File: src/rtl/cache_pkg.sv
// Types and default geometry shared by the cache, main_mem and the line write-back buffer.
package cache_pkg;

  localparam int DEF_LINE_ADDR_LEN = 3;
  localparam int DEF_ADDR_LEN      = 9;

  function automatic int line_size(input int line_addr_len);
    return 1 << line_addr_len;
  endfunction

  localparam int LINE_SIZE = line_size(DEF_LINE_ADDR_LEN);

  typedef logic [LINE_SIZE-1:0][31:0] line_t;

  typedef enum logic [1:0] {
    IDLE,
    FILL,
    DRAIN,
    RESP
  } wb_state_e;

endpackage

File: src/rtl/line_write_buffer_if.sv
// Line-granular memory port; the cache side and main_mem side share this shape and gnt contract.
interface line_write_buffer_if
  import cache_pkg::*;
#(
  parameter int ADDR_LEN      = DEF_ADDR_LEN,
  parameter int LINE_ADDR_LEN = DEF_LINE_ADDR_LEN
);

  localparam int LSZ = line_size(LINE_ADDR_LEN);

  logic [ADDR_LEN-1:0]    addr;
  logic                   rd_req;
  logic                   wr_req;
  logic [LSZ-1:0][31:0]   wr_line;
  logic [LSZ-1:0][31:0]   rd_line;
  logic                   gnt;

  modport master (
    output addr, rd_req, wr_req, wr_line,
    input  rd_line, gnt
  );

  modport slave (
    input  addr, rd_req, wr_req, wr_line,
    output rd_line, gnt
  );

endinterface

File: src/rtl/line_write_buffer_entries.sv
// Storage for buffered lines: valid/addr/line per slot, associative lookup plus head read port.
module wb_entry_array
  import cache_pkg::*;
#(
  parameter int ADDR_LEN  = DEF_ADDR_LEN,
  parameter int LSZ       = LINE_SIZE,
  parameter int DEPTH     = 4
) (
  input  logic                       clk,
  input  logic                       rst,
  input  logic [ADDR_LEN-1:0]        i_lookup_addr,
  output logic                       o_hit,
  output logic [$clog2(DEPTH)-1:0]   o_hit_idx,
  output logic [LSZ-1:0][31:0]       o_hit_line,
  input  logic [$clog2(DEPTH)-1:0]   i_head_idx,
  output logic [ADDR_LEN-1:0]        o_head_addr,
  output logic [LSZ-1:0][31:0]       o_head_line,
  input  logic                       i_wr_en,
  input  logic [$clog2(DEPTH)-1:0]   i_wr_idx,
  input  logic [ADDR_LEN-1:0]        i_wr_addr,
  input  logic [LSZ-1:0][31:0]       i_wr_line,
  input  logic                       i_inv_en,
  input  logic [$clog2(DEPTH)-1:0]   i_inv_idx
);

  localparam int IDX_W = $clog2(DEPTH);

  logic [DEPTH-1:0]     r_valid;
  logic [ADDR_LEN-1:0]  r_addr [DEPTH];
  logic [LSZ-1:0][31:0] r_line [DEPTH];

  logic                 w_hit;
  logic [IDX_W-1:0]     w_hit_idx;

  // At most one valid slot can match, so no priority is needed between hits.
  always_comb begin
    w_hit     = 1'b0;
    w_hit_idx = '0;
    for (int i = 0; i < DEPTH; i++) begin
      if (r_valid[i] && (r_addr[i] == i_lookup_addr)) begin
        w_hit     = 1'b1;
        w_hit_idx = IDX_W'(i);
      end
    end
  end

  assign o_hit       = w_hit;
  assign o_hit_idx   = w_hit_idx;
  assign o_hit_line  = r_line[w_hit_idx];
  assign o_head_addr = r_addr[i_head_idx];
  assign o_head_line = r_line[i_head_idx];

  always_ff @(posedge clk or posedge rst) begin
    if (rst) begin
      r_valid <= '0;
    end else begin
      if (i_wr_en)  r_valid[i_wr_idx]  <= 1'b1;
      if (i_inv_en) r_valid[i_inv_idx] <= 1'b0;
    end
  end

  // Payload needs no reset: it is only ever observed through a set valid bit.
  always_ff @(posedge clk) begin
    if (i_wr_en) begin
      r_addr[i_wr_idx] <= i_wr_addr;
      r_line[i_wr_idx] <= i_wr_line;
    end
  end

endmodule

File: src/rtl/line_write_buffer.sv
// Write-back line buffer between the cache memory port and main_mem; reads are served
// from buffered lines when they match, and buffered lines drain when the port is idle.
module line_write_buffer
  import cache_pkg::*;
#(
  parameter int LINE_ADDR_LEN = DEF_LINE_ADDR_LEN,
  parameter int ADDR_LEN      = DEF_ADDR_LEN,
  parameter int DEPTH         = 4
) (
  input  logic                 clk,
  input  logic                 rst,
  line_write_buffer_if.slave   up,
  line_write_buffer_if.master  mem,
  output logic                 empty,
  output logic                 full
);

  localparam int LSZ   = line_size(LINE_ADDR_LEN);
  localparam int PTR_W = $clog2(DEPTH);
  localparam int CNT_W = PTR_W + 1;

  typedef logic [LSZ-1:0][31:0] wline_t;

  wb_state_e            r_state;
  logic [PTR_W-1:0]     r_head;
  logic [PTR_W-1:0]     r_tail;
  logic [CNT_W-1:0]     r_count;
  logic                 r_up_gnt;
  wline_t               r_up_rd_line;
  logic                 r_mem_rd_req;
  logic                 r_mem_wr_req;
  logic [ADDR_LEN-1:0]  r_mem_addr;
  wline_t               r_mem_wr_line;
  logic                 r_empty;
  logic                 r_full;

  logic                 w_hit;
  logic [PTR_W-1:0]     w_hit_idx;
  wline_t               w_hit_line;
  logic [ADDR_LEN-1:0]  w_head_addr;
  wline_t               w_head_line;
  logic                 w_idle_live;
  logic                 w_at_cap;
  logic                 w_wr_accept;
  logic                 w_enq;
  logic                 w_deq;
  logic [PTR_W-1:0]     w_wr_idx;
  logic [CNT_W-1:0]     w_count_nxt;

  wb_entry_array #(
    .ADDR_LEN (ADDR_LEN),
    .LSZ      (LSZ),
    .DEPTH    (DEPTH)
  ) u_entries (
    .clk           (clk),
    .rst           (rst),
    .i_lookup_addr (up.addr),
    .o_hit         (w_hit),
    .o_hit_idx     (w_hit_idx),
    .o_hit_line    (w_hit_line),
    .i_head_idx    (r_head),
    .o_head_addr   (w_head_addr),
    .o_head_line   (w_head_line),
    .i_wr_en       (w_wr_accept),
    .i_wr_idx      (w_wr_idx),
    .i_wr_addr     (up.addr),
    .i_wr_line     (up.wr_line),
    .i_inv_en      (w_deq),
    .i_inv_idx     (r_head)
  );

  // The IDLE cycle in which up_gnt is visible still sees the old req, so it is skipped.
  assign w_idle_live = (r_state == IDLE) && !r_up_gnt;
  assign w_at_cap    = (r_count == CNT_W'(DEPTH));
  assign w_wr_accept = w_idle_live && up.wr_req && (w_hit || !w_at_cap);
  assign w_enq       = w_wr_accept && !w_hit;
  assign w_deq       = (r_state == DRAIN) && mem.gnt;
  assign w_wr_idx    = w_hit ? w_hit_idx : r_tail;
  assign w_count_nxt = r_count + CNT_W'(w_enq) - CNT_W'(w_deq);

  always_ff @(posedge clk or posedge rst) begin
    if (rst) begin
      r_state       <= IDLE;
      r_head        <= '0;
      r_tail        <= '0;
      r_count       <= '0;
      r_up_gnt      <= 1'b0;
      r_up_rd_line  <= '0;
      r_mem_rd_req  <= 1'b0;
      r_mem_wr_req  <= 1'b0;
      r_mem_addr    <= '0;
      r_mem_wr_line <= '0;
      r_empty       <= 1'b1;
      r_full        <= 1'b0;
    end else begin
      r_count  <= w_count_nxt;
      r_empty  <= (w_count_nxt == '0);
      r_full   <= (w_count_nxt == CNT_W'(DEPTH));
      r_up_gnt <= 1'b0;
      if (w_enq) r_tail <= r_tail + 1'b1;
      if (w_deq) r_head <= r_head + 1'b1;

      case (r_state)
        IDLE: begin
          if (w_idle_live) begin
            if (up.wr_req) begin
              if (w_hit || !w_at_cap) begin
                r_state <= RESP;
              end else begin
                r_state       <= DRAIN;
                r_mem_wr_req  <= 1'b1;
                r_mem_addr    <= w_head_addr;
                r_mem_wr_line <= w_head_line;
              end
            end else if (up.rd_req) begin
              if (w_hit) begin
                r_up_rd_line <= w_hit_line;
                r_state      <= RESP;
              end else begin
                r_state      <= FILL;
                r_mem_rd_req <= 1'b1;
                r_mem_addr   <= up.addr;
              end
            end else if (r_count != '0) begin
              r_state       <= DRAIN;
              r_mem_wr_req  <= 1'b1;
              r_mem_addr    <= w_head_addr;
              r_mem_wr_line <= w_head_line;
            end
          end
        end
        FILL: begin
          if (mem.gnt) begin
            r_up_rd_line <= mem.rd_line;
            r_mem_rd_req <= 1'b0;
            r_mem_addr   <= '0;
            r_state      <= RESP;
          end
        end
        DRAIN: begin
          if (mem.gnt) begin
            r_mem_wr_req <= 1'b0;
            r_mem_addr   <= '0;
            r_state      <= IDLE;
          end
        end
        RESP: begin
          r_up_gnt <= 1'b1;
          r_state  <= IDLE;
        end
        default: r_state <= IDLE;
      endcase
    end
  end

  assign up.gnt      = r_up_gnt;
  assign up.rd_line  = r_up_rd_line;
  assign mem.addr    = r_mem_addr;
  assign mem.rd_req  = r_mem_rd_req;
  assign mem.wr_req  = r_mem_wr_req;
  assign mem.wr_line = r_mem_wr_line;
  assign empty       = r_empty;
  assign full        = r_full;

endmodule

File: src/flat_wrapper.sv
// flat-port wrapper written by rule: the top's interface ports become plain ports
module line_write_buffer_flat import cache_pkg::*;
#(
  parameter int LINE_ADDR_LEN = DEF_LINE_ADDR_LEN,
  parameter int ADDR_LEN      = DEF_ADDR_LEN,
  parameter int DEPTH         = 4
)
  (clk, rst, empty, full, up_addr, up_rd_req, up_wr_req, up_wr_line, up_rd_line, up_gnt, mem_addr, mem_rd_req, mem_wr_req, mem_wr_line, mem_rd_line, mem_gnt);
  line_write_buffer_if #(.ADDR_LEN(ADDR_LEN), .LINE_ADDR_LEN(LINE_ADDR_LEN)) up_i ();
  line_write_buffer_if #(.ADDR_LEN(ADDR_LEN), .LINE_ADDR_LEN(LINE_ADDR_LEN)) mem_i ();
  input  logic clk;
  input  logic rst;
  output logic empty;
  output logic full;
  input wire logic [$bits(up_i.addr)-1:0] up_addr;
  input wire logic [$bits(up_i.rd_req)-1:0] up_rd_req;
  input wire logic [$bits(up_i.wr_req)-1:0] up_wr_req;
  input wire logic [$bits(up_i.wr_line)-1:0] up_wr_line;
  output wire logic [$bits(up_i.rd_line)-1:0] up_rd_line;
  output wire logic [$bits(up_i.gnt)-1:0] up_gnt;
  output wire logic [$bits(mem_i.addr)-1:0] mem_addr;
  output wire logic [$bits(mem_i.rd_req)-1:0] mem_rd_req;
  output wire logic [$bits(mem_i.wr_req)-1:0] mem_wr_req;
  output wire logic [$bits(mem_i.wr_line)-1:0] mem_wr_line;
  input wire logic [$bits(mem_i.rd_line)-1:0] mem_rd_line;
  input wire logic [$bits(mem_i.gnt)-1:0] mem_gnt;
  assign up_i.addr = up_addr;
  assign up_i.rd_req = up_rd_req;
  assign up_i.wr_req = up_wr_req;
  assign up_i.wr_line = up_wr_line;
  assign up_rd_line = up_i.rd_line;
  assign up_gnt = up_i.gnt;
  assign mem_addr = mem_i.addr;
  assign mem_rd_req = mem_i.rd_req;
  assign mem_wr_req = mem_i.wr_req;
  assign mem_wr_line = mem_i.wr_line;
  assign mem_i.rd_line = mem_rd_line;
  assign mem_i.gnt = mem_gnt;
  line_write_buffer #(.LINE_ADDR_LEN(LINE_ADDR_LEN), .ADDR_LEN(ADDR_LEN), .DEPTH(DEPTH)) u_core (.clk(clk), .rst(rst), .up(up_i), .mem(mem_i), .empty(empty), .full(full));
endmodule
File: config.mk
export PLATFORM = asap7
export DESIGN_NAME = line_write_buffer_flat
export DESIGN_NICKNAME = d
export VERILOG_FILES = /design/src/rtl/cache_pkg.sv /design/src/rtl/line_write_buffer_if.sv /design/src/rtl/line_write_buffer_entries.sv /design/src/rtl/line_write_buffer.sv /design/src/flat_wrapper.sv
export SDC_FILE = /design/constraint.sdc
export NUM_CORES = 2
export LEC_CHECK = 0
export ABC_AREA = 1
export BUFFER_PORTS_ARGS = -buffer_cell BUFx2_ASAP7_75t_R
export CELL_PAD_IN_SITES_DETAIL_PLACEMENT = 1
export CELL_PAD_IN_SITES_GLOBAL_PLACEMENT = 2
export CORE_ASPECT_RATIO = 1.4
export CORE_MARGIN = 1
export CORE_UTILIZATION = 39
export CORNER = BC
export CTS_BUF_LIST = BUFx4_ASAP7_75t_R
export CTS_CLUSTER_DIAMETER = 15
export DETAILED_ROUTE_END_ITERATION = 16
export PLACE_DENSITY_LB_ADDON = 0.1
export SKIP_CTS_REPAIR_TIMING = 1
export SLEW_MARGIN = 15
export SYNTH_ARGS = -nofsm -noshare
export SYNTH_HDL_FRONTEND = slang
export SYNTH_HIERARCHICAL = 1
export SYNTH_MINIMUM_KEEP_SIZE = 0
export SYNTH_SLANG_ARGS = --single-unit
File: constraint.sdc
# times in ps, capacitances in fF
create_clock -name clk -period 1640 [get_ports clk]
set_clock_uncertainty 15 [all_clocks]
set_input_delay 164 -clock clk [delete_from_list [all_inputs] [get_ports clk]]
set_output_delay 164 -clock clk [all_outputs]
set_load 1 [all_outputs]
==> impl_metrics.toml <==
[outcome]
status = "finished, final reports clean"

[worst_setup_path]
crit_start = "up_addr[2]"
crit_top_cell = "NOR2x1"
start_kind = "primary input"
worstPathCellList = "BUFx2 > AND2x2 > NOR2x1 > NAND2x1 > NOR2x1 > NAND3x2 > NAND2x2 > INVx1 > NAND3x1 > NOR2x1 > AOI21x1 > NAND2x1 > INVx1 > NAND2x1 > NOR2x2 > BUFx3 > BUFx6f > BUFx3 > NOR2x1 > AO21x1"
cp_max_fo = 94
r2r-start = "u_core/u_entries/r_addr[3][1]"
slowest_stage = "NAND2x2"
path_delay_family = "simple AND/OR/NAND/NOR gates"
path_class = "primary input to flip-flop"
cp.arrival_ps = 931
end_kind = "flip-flop"
rrSetupSlack_ps = 826
worstPathRequired_ps = 1730
worst-path-buf-inv = 6
max_stage_delay_ps = 82

[floorplanning]
rows = 249
dieWidth_um = 50.2
start_util_pct = 39.2
core_mm2 = 0.00324
dieHeight_um = 69.5
dieArea_mm2 = 0.00349
io_pins = 1052

[pwr]
power_frac_clock_pct = 13.2
ir_drop_mv = 2.04
comb_power_share_pct = 49.8
netSwitchingPower_mw = 3.76
switching_share_pct = 39.2
power.internal_mw = 5.82
p_leak_nw = 745
p_per_area_mw_per_mm2 = 6900
p_seq_share_pct = 37.0

[route]
route.vias.total = 96900
drt-m2-wl_um = 16300
vias_per_cell = 7.73
drcViolationCount = 0
ant_nets = 0
m4_length_um = 4240
first_iter_violations = 1773
wl_um = 40300
avgRoutedWirePerCell_um = 3.21
wl_m3_um = 18400
detail_route.first_pass.iterations = 4

[clocking]
clockBufferDepth = 4
cts_made_buffers = 291
htree_levels = 5
root_buffer = "BUFx4"
insertion_delay_ps = 114
clk_pin_slew_ps = 14
cts_tree = "done"
clock-sinks = 1599

[grt]
gr-total-overflow = 0
grt_use_total_pct = 13.4
grt_max_degree = 110
grt_pass1_vias = 90200
grt_pass1_wl_um = 57600

[cells_and_area]
n_antenna_cell = 0
nNetsFinal = 12200
final_common_cell = "AO21x1"
area_growth_pct = 9.30
post-route-util_pct = 42.9
final_cell_mix = "2641 x AO21x1, 1610 x NOR2x1, 1343 x INVx1"
drive_gt1_share_pct = 17.1

[logic_synthesis]
ys_ff_latch = 1599
synth_warnings = 34
async_flop_share_pct = 33.7
synth_largest_area_cell = "DFFHQNx1"
synthTopCellsByArea = "DFFHQNx1 24%, AO21x1 18%, DFFASRHQNx1 16%"
avgSynthCellArea_um2 = 0.121
synth_top_area_share_pct = 24.3
synth_cells = 10500
synth_ff_type = "DFFHQNx1"
synthDistinctLibCells = 37
synth_area_mm2 = 0.00127
yosysSeqAreaShare_pct = 40.4

[job]
maxCapViolations = 0

[sta]
hold_viol_final = 0
holdWs_ps = 23.9
max-slew-margin-rel_pct = 3.06
setup_tns_ps = 0
fin_crit_ps = 841
rsz0062_at_grt = "no"
setup_viol = 0
tightest_slew_ps = 310
max_freq_mhz = 1190
slew_violations = 0
period_share_pct = 51.3

[placement]
gp_congestion = 0.573
port_buffers = 1051
dp_hpwl_um = 26300

[hold_path]
min_from = "u_core/mem.addr[7]"
holdCritPathClass = "flip-flop to flip-flop"
-- power groups by stage --
stage,sequential [mW],combinational [mW],clock (mW)
2_1_floorplan,3.52,3.97,0
3_3_place_gp,3.57,4.71,0
3_5_place_dp,3.59,4.75,0
4_1_cts,3.54,4.77,1.28
5_1_grt,3.60,5.01,1.33
6_report,3.55,4.77,1.26
-- logic make-up after synthesis --
family                     count (synthesis)  share of synthesized area, %
xor gates and xnor gates                  32                         0.404
DFF                                     1599                          40.4
buffers and inverters                   2160                          10.0
AOI/OAI and AO/OA                       3983                          30.2
and+or+nand+nor                         2723                          18.9
other                                      2                       0.00689
adders and majority gates                  1                        0.0161
-- registers in the layout, indices dropped and copies added, names as in the netlist --
| name | cells |
|---|---|
| u_core/r_state | 2 |
| u_core/full | 1 |
| u_core/r_tail | 2 |
| u_core/r_head | 2 |
| u_core/mem.wr_line | 256 |
| u_core/up.gnt | 1 |
| u_core/up.rd_line | 256 |
| u_core/u_entries/r_line | 1024 |
| u_core/mem.addr | 9 |
| u_core/r_count | 3 |
| u_core/empty | 1 |
| u_core/mem.rd_req | 1 |
| u_core/u_entries/r_valid | 4 |
| u_core/u_entries/r_addr | 36 |
| u_core/mem.wr_req | 1 |
-- layout make-up --
cell class	count	area [µm²]
multi-input combinational	6739	629
inverter	1338	58.8
fill	21500	1850
clock buffer	468	47.8
timing repair buffer	1189	94.0
sequential	1599	513
clock inverter	51	2.83
tie	539	23.6
tap	623	18.2
-- final timing paths --
kind / to / cells past startpoint
max reg2reg: u_core/u_entries/r_line[3][18] / 19
max in group asynchronous: u_core/up.rd_line[183] / 5
min reg2reg: u_core/mem.addr[7] / 1
max: u_core/u_entries/r_line[3][18] / 20
min: u_core/mem.addr[7] / 1
min in group asynchronous: u_core/u_entries/r_valid[1] / 2
-- metrics by stage --
stage / instance area, µm² / power (mW) / setup slack [ps] / instances
6_report: 1390 / 9.58 / 799 / 12500
5_1_grt: 1390 / 9.94 / 790 / 12500
4_1_cts: 1380 / 9.59 / 852 / 12500
3_5_place_dp: 1330 / 8.33 / 710 / 12000
3_3_place_gp: 1330 / 8.28 / 722 / 12000
2_1_floorplan: 1290 / 7.49 / 84.2 / 11000
-- synthesized netlist by cell type (all sizes together) (7+ instances only) --
cell and n:
INV 1338, AO21 2641, DFFASRHQN 539, NAND2 821, OA21 278, XNOR2 17, BUF 822, AOI21 264
OAI22 7, OAI21 783, AND3 264, NOR2 1616, XOR2 15, DFFHQN 1060
-- worst reg2reg max path, stage by stage (launching register included) --
cell      delay [ps]
DFFHQNx1          60
NOR2x1            20
NOR2x1            12
NAND2x1            8
NOR2x1            14
NAND3x2           33
NAND2x2           91
INVx1             22
NAND3x1           37
NOR2x1            17
AOI21x1           27
NAND2x1           15
INVx1             15
NAND2x1           17
NOR2x2            52
BUFx3             68
BUFx6f            60
BUFx3            132
NOR2x1            74
AO21x1            20
-- per-layer routing --
| metal | vias to the layer above | GRT usage [%] | share of wire (%) |
|---|---|---|---|
| M1 | 35700 | - | - |
| M2 | 55400 | 31.9 | 40 |
| M3 | 4956 | 25.9 | 46 |
| M4 | 925 | 4.86 | 11 |
| M5 | 12 | 2.92 | 3.4 |
| M6 | 2 | 0 | 0.0099 |
| M7 | - | 0 | 0.0074 |
Power figures use the tool's default switching activity.
